--- src/rtl/dot_product_operand_feeder_if.sv ---
// Bundle of host load/command/result channels and the dot-product unit channel
// seen by the operand feeder, plus its debug state.
interface dot_product_operand_feeder_if #(
  parameter int DATA_WIDTH = 16,
  parameter int NUM_UNITS  = 4,
  parameter int MAX_LEN    = 8
);
  localparam int LEN_W = $clog2(MAX_LEN + 1);
  localparam int VW    = NUM_UNITS * DATA_WIDTH;

  // Handshakes: a transfer happens on a clock edge where valid && ready are both
  // high; valid never depends on ready, and offered data stays stable until taken.
  logic                 load_valid;
  logic                 load_ready;
  logic [VW-1:0]        load_a;
  logic [VW-1:0]        load_b;
  logic                 load_clear;
  logic [LEN_W-1:0]     fill_count;

  logic                 cmd_go;
  logic [LEN_W-1:0]     cmd_length;
  logic [NUM_UNITS-1:0] cmd_active_units;
  logic [VW-1:0]        cmd_bias;
  logic                 busy;
  logic                 err;
  logic [1:0]           err_code;

  logic                 dpu_clear;
  logic                 dpu_start;
  logic [LEN_W-1:0]     dpu_length;
  logic [NUM_UNITS-1:0] dpu_active_units;
  logic [VW-1:0]        dpu_a;
  logic [VW-1:0]        dpu_b;
  logic [VW-1:0]        dpu_bias;
  logic [NUM_UNITS-1:0] dpu_array_done;
  logic                 dpu_done;
  logic [VW-1:0]        dpu_relu_out;

  logic                 res_valid;
  logic                 res_ready;
  logic [VW-1:0]        res_data;

  logic [2:0]           dbg_state;

  // Environment side: host plus the dot-product unit.
  modport master (
    output load_valid, load_a, load_b, load_clear,
    output cmd_go, cmd_length, cmd_active_units, cmd_bias,
    output dpu_array_done, dpu_done, dpu_relu_out, res_ready,
    input  load_ready, fill_count, busy, err, err_code,
    input  dpu_clear, dpu_start, dpu_length, dpu_active_units, dpu_a, dpu_b, dpu_bias,
    input  res_valid, res_data, dbg_state
  );

  // Feeder side.
  modport slave (
    input  load_valid, load_a, load_b, load_clear,
    input  cmd_go, cmd_length, cmd_active_units, cmd_bias,
    input  dpu_array_done, dpu_done, dpu_relu_out, res_ready,
    output load_ready, fill_count, busy, err, err_code,
    output dpu_clear, dpu_start, dpu_length, dpu_active_units, dpu_a, dpu_b, dpu_bias,
    output res_valid, res_data, dbg_state
  );
endinterface

--- src/rtl/dot_product_operand_feeder.sv ---
// Buffers operand pairs, sequences a dot-product job pass by pass, and holds the
// final ReLU vector for the host; a watchdog aborts a stalled job.
module dot_product_operand_feeder #(
  parameter int DATA_WIDTH = 16,
  parameter int NUM_UNITS  = 4,
  parameter int MAX_LEN    = 8,
  parameter int TIMEOUT    = 1024
) (
  input logic clk,
  input logic reset,
  dot_product_operand_feeder_if.slave bus
);
  localparam int LEN_W = $clog2(MAX_LEN + 1);
  localparam int IDX_W = (MAX_LEN > 1) ? $clog2(MAX_LEN) : 1;
  localparam int VW    = NUM_UNITS * DATA_WIDTH;
  localparam int TW    = $clog2(TIMEOUT + 1);

  typedef enum logic [2:0] {
    S_IDLE  = 3'd0,
    S_CLEAR = 3'd1,
    S_KICK  = 3'd2,
    S_FEED  = 3'd3,
    S_HOLD  = 3'd4
  } state_t;

  state_t               state;
  logic [VW-1:0]        a_mem [MAX_LEN];
  logic [VW-1:0]        b_mem [MAX_LEN];
  logic [LEN_W-1:0]     fill_count;
  logic [LEN_W-1:0]     index;
  logic [TW-1:0]        timer;

  logic                 dpu_clear_r;
  logic                 dpu_start_r;
  logic [LEN_W-1:0]     dpu_length_r;
  logic [NUM_UNITS-1:0] dpu_units_r;
  logic [VW-1:0]        dpu_a_r;
  logic [VW-1:0]        dpu_b_r;
  logic [VW-1:0]        dpu_bias_r;
  logic                 res_valid_r;
  logic [VW-1:0]        res_data_r;
  logic                 err_r;
  logic [1:0]           err_code_r;

  logic                 load_ready_int;
  logic                 load_fire;
  logic                 pass_done;
  logic                 cmd_bad;
  logic [LEN_W-1:0]     index_inc;
  logic [LEN_W-1:0]     feed_idx;

  always_comb begin
    load_ready_int = (state == S_IDLE) && (fill_count < LEN_W'(MAX_LEN));
    load_fire      = bus.load_valid && load_ready_int && !bus.load_clear;
    pass_done      = |bus.dpu_array_done;
    cmd_bad        = (bus.cmd_length == '0) || (bus.cmd_length > fill_count);
    index_inc      = index + LEN_W'(1);
    // The last pass's array_done leaves the index on the final pair.
    feed_idx       = (pass_done && (index_inc < dpu_length_r)) ? index_inc : index;
  end

  // Buffer contents need no reset; fill_count says what is valid.
  always_ff @(posedge clk) begin
    if (load_fire) begin
      a_mem[fill_count[IDX_W-1:0]] <= bus.load_a;
      b_mem[fill_count[IDX_W-1:0]] <= bus.load_b;
    end
  end

  always_ff @(posedge clk) begin
    if (reset) begin
      state        <= S_IDLE;
      fill_count   <= '0;
      index        <= '0;
      timer        <= '0;
      dpu_clear_r  <= 1'b0;
      dpu_start_r  <= 1'b0;
      dpu_length_r <= '0;
      dpu_units_r  <= '0;
      dpu_a_r      <= '0;
      dpu_b_r      <= '0;
      dpu_bias_r   <= '0;
      res_valid_r  <= 1'b0;
      res_data_r   <= '0;
      err_r        <= 1'b0;
      err_code_r   <= 2'd0;
    end else begin
      err_r       <= 1'b0;
      dpu_clear_r <= 1'b0;
      dpu_start_r <= 1'b0;
      case (state)
        S_IDLE: begin
          timer <= '0;
          if (bus.load_clear) begin
            fill_count <= '0;
          end else if (load_fire) begin
            fill_count <= fill_count + LEN_W'(1);
          end
          if (bus.cmd_go) begin
            if (cmd_bad) begin
              err_r      <= 1'b1;
              err_code_r <= 2'd1;
            end else begin
              dpu_length_r <= bus.cmd_length;
              dpu_units_r  <= bus.cmd_active_units;
              dpu_bias_r   <= bus.cmd_bias;
              index        <= '0;
              dpu_clear_r  <= 1'b1;
              state        <= S_CLEAR;
            end
          end
        end
        S_CLEAR: begin
          dpu_start_r <= 1'b1;
          dpu_a_r     <= a_mem[0];
          dpu_b_r     <= b_mem[0];
          state       <= S_KICK;
        end
        S_KICK: begin
          state <= S_FEED;
        end
        S_FEED: begin
          // dpu_done outranks a coincident array_done.
          if (bus.dpu_done) begin
            res_data_r  <= bus.dpu_relu_out;
            res_valid_r <= 1'b1;
            timer       <= '0;
            state       <= S_HOLD;
          end else if (pass_done) begin
            timer   <= '0;
            index   <= feed_idx;
            dpu_a_r <= a_mem[feed_idx[IDX_W-1:0]];
            dpu_b_r <= b_mem[feed_idx[IDX_W-1:0]];
          end else if (timer == TW'(TIMEOUT - 1)) begin
            timer       <= '0;
            err_r       <= 1'b1;
            err_code_r  <= 2'd2;
            dpu_clear_r <= 1'b1;
            state       <= S_IDLE;
          end else begin
            timer <= timer + TW'(1);
          end
        end
        S_HOLD: begin
          if (bus.res_ready) begin
            res_valid_r <= 1'b0;
            state       <= S_IDLE;
          end
        end
        default: state <= S_IDLE;
      endcase
    end
  end

  assign bus.load_ready       = load_ready_int;
  assign bus.fill_count       = fill_count;
  assign bus.busy             = (state != S_IDLE);
  assign bus.err              = err_r;
  assign bus.err_code         = err_code_r;
  assign bus.dpu_clear        = dpu_clear_r;
  assign bus.dpu_start        = dpu_start_r;
  assign bus.dpu_length       = dpu_length_r;
  assign bus.dpu_active_units = dpu_units_r;
  assign bus.dpu_a            = dpu_a_r;
  assign bus.dpu_b            = dpu_b_r;
  assign bus.dpu_bias         = dpu_bias_r;
  assign bus.res_valid        = res_valid_r;
  assign bus.res_data         = res_data_r;
  assign bus.dbg_state        = state;
endmodule
--- src/flat_wrapper.sv ---
// flat-port wrapper written by rule: the top's interface ports become plain ports
module dot_product_operand_feeder_flat 
#(
  parameter int DATA_WIDTH = 16,
  parameter int NUM_UNITS  = 4,
  parameter int MAX_LEN    = 8,
  parameter int TIMEOUT    = 1024
)
  (clk, reset, bus_load_valid, bus_load_a, bus_load_b, bus_load_clear, bus_cmd_go, bus_cmd_length, bus_cmd_active_units, bus_cmd_bias, bus_dpu_array_done, bus_dpu_done, bus_dpu_relu_out, bus_res_ready, bus_load_ready, bus_fill_count, bus_busy, bus_err, bus_err_code, bus_dpu_clear, bus_dpu_start, bus_dpu_length, bus_dpu_active_units, bus_dpu_a, bus_dpu_b, bus_dpu_bias, bus_res_valid, bus_res_data, bus_dbg_state);
  dot_product_operand_feeder_if #(.DATA_WIDTH(DATA_WIDTH), .NUM_UNITS(NUM_UNITS), .MAX_LEN(MAX_LEN)) bus_i ();
  input logic clk;
  input logic reset;
  input wire logic [$bits(bus_i.load_valid)-1:0] bus_load_valid;
  input wire logic [$bits(bus_i.load_a)-1:0] bus_load_a;
  input wire logic [$bits(bus_i.load_b)-1:0] bus_load_b;
  input wire logic [$bits(bus_i.load_clear)-1:0] bus_load_clear;
  input wire logic [$bits(bus_i.cmd_go)-1:0] bus_cmd_go;
  input wire logic [$bits(bus_i.cmd_length)-1:0] bus_cmd_length;
  input wire logic [$bits(bus_i.cmd_active_units)-1:0] bus_cmd_active_units;
  input wire logic [$bits(bus_i.cmd_bias)-1:0] bus_cmd_bias;
  input wire logic [$bits(bus_i.dpu_array_done)-1:0] bus_dpu_array_done;
  input wire logic [$bits(bus_i.dpu_done)-1:0] bus_dpu_done;
  input wire logic [$bits(bus_i.dpu_relu_out)-1:0] bus_dpu_relu_out;
  input wire logic [$bits(bus_i.res_ready)-1:0] bus_res_ready;
  output wire logic [$bits(bus_i.load_ready)-1:0] bus_load_ready;
  output wire logic [$bits(bus_i.fill_count)-1:0] bus_fill_count;
  output wire logic [$bits(bus_i.busy)-1:0] bus_busy;
  output wire logic [$bits(bus_i.err)-1:0] bus_err;
  output wire logic [$bits(bus_i.err_code)-1:0] bus_err_code;
  output wire logic [$bits(bus_i.dpu_clear)-1:0] bus_dpu_clear;
  output wire logic [$bits(bus_i.dpu_start)-1:0] bus_dpu_start;
  output wire logic [$bits(bus_i.dpu_length)-1:0] bus_dpu_length;
  output wire logic [$bits(bus_i.dpu_active_units)-1:0] bus_dpu_active_units;
  output wire logic [$bits(bus_i.dpu_a)-1:0] bus_dpu_a;
  output wire logic [$bits(bus_i.dpu_b)-1:0] bus_dpu_b;
  output wire logic [$bits(bus_i.dpu_bias)-1:0] bus_dpu_bias;
  output wire logic [$bits(bus_i.res_valid)-1:0] bus_res_valid;
  output wire logic [$bits(bus_i.res_data)-1:0] bus_res_data;
  output wire logic [$bits(bus_i.dbg_state)-1:0] bus_dbg_state;
  assign bus_i.load_valid = bus_load_valid;
  assign bus_i.load_a = bus_load_a;
  assign bus_i.load_b = bus_load_b;
  assign bus_i.load_clear = bus_load_clear;
  assign bus_i.cmd_go = bus_cmd_go;
  assign bus_i.cmd_length = bus_cmd_length;
  assign bus_i.cmd_active_units = bus_cmd_active_units;
  assign bus_i.cmd_bias = bus_cmd_bias;
  assign bus_i.dpu_array_done = bus_dpu_array_done;
  assign bus_i.dpu_done = bus_dpu_done;
  assign bus_i.dpu_relu_out = bus_dpu_relu_out;
  assign bus_i.res_ready = bus_res_ready;
  assign bus_load_ready = bus_i.load_ready;
  assign bus_fill_count = bus_i.fill_count;
  assign bus_busy = bus_i.busy;
  assign bus_err = bus_i.err;
  assign bus_err_code = bus_i.err_code;
  assign bus_dpu_clear = bus_i.dpu_clear;
  assign bus_dpu_start = bus_i.dpu_start;
  assign bus_dpu_length = bus_i.dpu_length;
  assign bus_dpu_active_units = bus_i.dpu_active_units;
  assign bus_dpu_a = bus_i.dpu_a;
  assign bus_dpu_b = bus_i.dpu_b;
  assign bus_dpu_bias = bus_i.dpu_bias;
  assign bus_res_valid = bus_i.res_valid;
  assign bus_res_data = bus_i.res_data;
  assign bus_dbg_state = bus_i.dbg_state;
  dot_product_operand_feeder #(.DATA_WIDTH(DATA_WIDTH), .NUM_UNITS(NUM_UNITS), .MAX_LEN(MAX_LEN), .TIMEOUT(TIMEOUT)) u_core (.clk(clk), .reset(reset), .bus(bus_i));
endmodule
--- config.mk ---
export PLATFORM = asap7
export DESIGN_NAME = dot_product_operand_feeder_flat
export DESIGN_NICKNAME = d
export VERILOG_FILES = /design/src/rtl/dot_product_operand_feeder_if.sv /design/src/rtl/dot_product_operand_feeder.sv /design/src/flat_wrapper.sv
export SDC_FILE = /design/constraint.sdc
export NUM_CORES = 2
export LEC_CHECK = 0
export ABC_AREA = 1
export BUFFER_PORTS_ARGS = -buffer_cell BUFx4_ASAP7_75t_R
export CAP_MARGIN = 10
export CORE_ASPECT_RATIO = 0.75
export CORE_MARGIN = 0.75
export CORE_UTILIZATION = 40
export CORNER = TC
export CTS_BUF_LIST = BUFx4_ASAP7_75t_R
export DETAILED_ROUTE_END_ITERATION = 10
export PLACE_DENSITY_LB_ADDON = 0.1
export SETUP_SLACK_MARGIN = 40.0
export SLEW_MARGIN = 10
export SYNTH_ARGS = -nofsm -noshare
export SYNTH_HDL_FRONTEND = slang
export SYNTH_SLANG_ARGS = --single-unit
--- constraint.sdc ---
# times in ps, capacitances in fF
create_clock -name clk -period 734 [get_ports clk]
set_input_delay 110.1 -clock clk [delete_from_list [all_inputs] [get_ports clk]]
set_output_delay 110.1 -clock clk [all_outputs]
set_load 2 [all_outputs]
==> flow_summary_export.csv <==
group,metric,value,unit
status,outcome,"finished, final reports clean",
drt,first_pass_iters,5,
cts,cts-buffers-inserted,231,
global_route,use_m4,0.0261,
synthesis,avgSynthCellArea,0.134,sq um
synthesis,yosysWarnings,1,
power_and_ir_drop,power.density,5920,mW/mm^2
synthesis,seq_area_frac_synth,0.406,
global_route,grt_usage,0.119,
setup_path,critical_path_required,872,ps
cts,cts_setup_buffers,0,
setup_path,path_max_fanout,59,
setup_path,arrival,741,ps
finish,layout-area-overhead-vs-synth,12.1,%
drt,postRouteAntennaNets,0,
setup_path,start_kind,"flop",
cts,cts.sinks,1316,
cts,hold_buffers,545,
cts,clk_latency,150,ps
setup_path,r2r_end,"u_core.bus.dpu_a[49]$_SDFFE_PP0P_",
placed_design,pre_cts_slack,161,ps
drt,routed_via_density,8.00,
timing,fmax,1.66,GHz
global_route,m2_usage,0.308,
setup_path,worstReg2RegStart,"u_core.index[0]$_SDFFE_PP0P_",
synthesis,syn_nets,7352,
synthesis,synth.distinct_cells,36,
cts,cts_resized,0,
timing,maxSlewHeadroom,0.154,
drt,m4_length,1.95,mm
timing,period_share,0.821,
power_and_ir_drop,leakagePower,1050,nW
hold_path,holdPathStages,4,
timing,fin_tns_setup,0,ps
drt,routed_wl,25.3,mm
finish,fin_nets,8246,
drt,via_count,68600,
cts,cts-root-buf,"BUFx4",
hold_path,hold_class,"input port to flop",
drt,wl_per_cell,2.95,um
synthesis,ys_ff_latch,1316,
flow_run,drv_cap,0,
timing,final.min_clock_period,602,ps
finish,final_common_cell,"AOI21x1",
finish,drive_gt1_frac,0.264,
synthesis,synthCells,7077,
cts,cts_max_level,4,
finish,insertedDiodeCount,0,
synthesis,synth-main-ff-cell,"DFFHQNx1",
placed_design,dp.cells,7628,
setup_path,endpoint_kind,"flop",
finish,final_cell_area,0.00106,sq mm
floorplanning,start_util,0.403,
timing,whs,22.5,ps
synthesis,postSynth.asyncResetShare,0,
floorplanning,die-area,0.00251,sq mm
placed_design,place_area,980,sq um
setup_path,rrSetupSlack,132,ps
drt,drt_iter0_markers,1091,
cts,clk_path_buf_depth,4,
timing,rsz0062_at_grt,"false",
hold_path,min_to,"u_core.bus.res_data[30]$_SDFFE_PP0P_",
floorplanning,core,0.00235,sq mm
synthesis,netlist_area,945,sq um
timing,slew_viol_final,0,
timing,setup_ws,132,ps
cts,clkTransAtPathRegs,19,ps
placed_design,port_buffers,553,
floorplanning,die_w,57.6,um
global_route,top_usage_layer,"M2",
drt,drt-m2-wl,11.2,mm
finish,fin_cells,8572,
setup_path,rr_worst_depth,12,
placed_design,hpwl,14.9,mm
power_and_ir_drop,irDropWorstVdd,1.59,mV
floorplanning,die_h,43.6,um
global_route,grt_pass1_wl,37.6,mm
global_route,overflow,0,
global_route,grt_max_degree,105,
setup_path,worstSetupPathType,"flop to flop",
global_route,m3_usage,0.221,
drt,drt_drc_violations_left,0,
global_route,first_global_vias,62200,
timing,final.setup_skew,12.1,ps
timing,setup_viol,0,
placed_design,place_congestion,0.552,
floorplanning,ios,554,
drt,wl_m3,11.3,mm
timing,worst_pin_slew,271,ps
cts,cts_tree,"built",
hold_path,holdCritStartpoint,"bus_dpu_relu_out[30]",
timing,timing.final.hold_violations,0,
finish,final_cell_mix,"1,421 x AOI21x1, 1,316 x DFFHQNx1, 1,164 x AO21x1",
floorplanning,fp-row-count,155,
[report_power, final]
part           internal, mW  switching (mW)
logic                 0.802           0.807
clock network         0.826           0.788
registers              2.73           0.315
[metal layers]
metal  share of wire  vias to the layer above
M7                 0                        -
M6                 0                        0
M5             0.033                        4
M4             0.077                      773
M3              0.45                     3437
M2              0.44                    38500
M1                 -                    25900
[worst max path at each step]
| stage | startpoint | end | slack (ps) | depth (start not counted) |
|---|---|---|---|---|
| 2_1_floorplan | bus_dpu_array_done[0] | u_core.bus.dpu_a[0]$_SDFFE_PP0P_ | 328 | 13 |
| 3_3_place_gp | u_core.index[0]$_SDFFE_PP0P_ | u_core.bus.dpu_b[42]$_SDFFE_PP0P_ | 170 | 12 |
| 3_5_place_dp | u_core.index[0]$_SDFFE_PP0P_ | u_core.bus.dpu_b[42]$_SDFFE_PP0P_ | 161 | 12 |
| 4_1_cts | u_core.index[0]$_SDFFE_PP0P_ | u_core.bus.dpu_b[42]$_SDFFE_PP0P_ | 149 | 12 |
| 5_1_grt | u_core.index[0]$_SDFFE_PP0P_ | u_core.bus.dpu_b[53]$_SDFFE_PP0P_ | 120 | 13 |
| 6_report | u_core.index[0]$_SDFFE_PP0P_ | u_core.bus.dpu_a[49]$_SDFFE_PP0P_ | 132 | 12 |
[worst max-delay path, cell delays in order, from the launching register on]
cell and delay, ps:
DFFHQNx1 103, NOR3x1 56, NOR2x2 22, NOR2x1 21
AOI21x1 47, INVx2 22, OAI21x1 91, BUFx10 67
AOI21x1 27, OAI21x1 20, AOI21x1 16, OAI21x1 16
AOI21x1 13
[state kept, by name, indices dropped and copies added (netlist names), 11 cells and up]
register             flops
u_core.b_mem           512
u_core.a_mem           512
u_core.bus.dpu_bias     64
u_core.bus.res_data     64
u_core.timer            11
u_core.bus.dpu_a        64
u_core.bus.dpu_b        64
[cell families after synthesis]
group           count (synthesis)  synth area share
xor+xnor                        4          0.000694
simple gates                 1126             0.105
flops                        1316             0.406
buf+inv                       973            0.0786
compound gates               3658             0.409
[synthesized netlist by cell type (2+ instances only)]
master    count  area [sq um]
NOR2x2        3         0.437
OA211x2       5         0.583
BUFx6f        9          1.31
AND4x1        2         0.204
NOR2x1     1048          91.7
AOI21x1    1421           166
AO22x1        2         0.262
OR3x1         6         0.525
BUFx4        12          1.22
AND3x1       20          1.75
NAND2x2       2         0.292
OR4x1         2         0.204
AND2x2       17          1.49
BUFx2       529          38.6
AO32x1        3         0.350
INVx1       310          13.6
AO21x1     1164           102
DFFHQNx1   1316           384
OAI21x1     651          75.9
BUFx12f      51          13.4
NAND2x1      19          1.66
BUFx3        33          2.89
AOI211x1      2         0.350
NOR3x1        2         0.321
OA21x2      409          41.7
XOR2x2        2         0.321
NAND3x2       2         0.583
BUFx5        13          1.52
BUFx4f       15          1.75
[stage by stage]
| stage | power, mW | util |
|---|---|---|
| 2_1_floorplan | 4.40 | - |
| 3_3_place_gp | 4.67 | 0.417 |
| 3_5_place_dp | 4.68 | 0.417 |
| 4_1_cts | 6.29 | 0.450 |
| 5_1_grt | 6.49 | 0.451 |
| 6_report | 6.27 | 0.451 |
[layout make-up]
cell class                      instances  area (sq um)
Timing Repair Buffer                 1323           124
Inverter                              311          13.8
Sequential cell                      1316           384
Fill cell                           11900          1290
Multi-Input combinational cell       4788           487
Tap cell                              467          13.6
Clock buffer                          340          34.7
Clock inverter                         27          1.62
(Power assumes the default switching activity.)
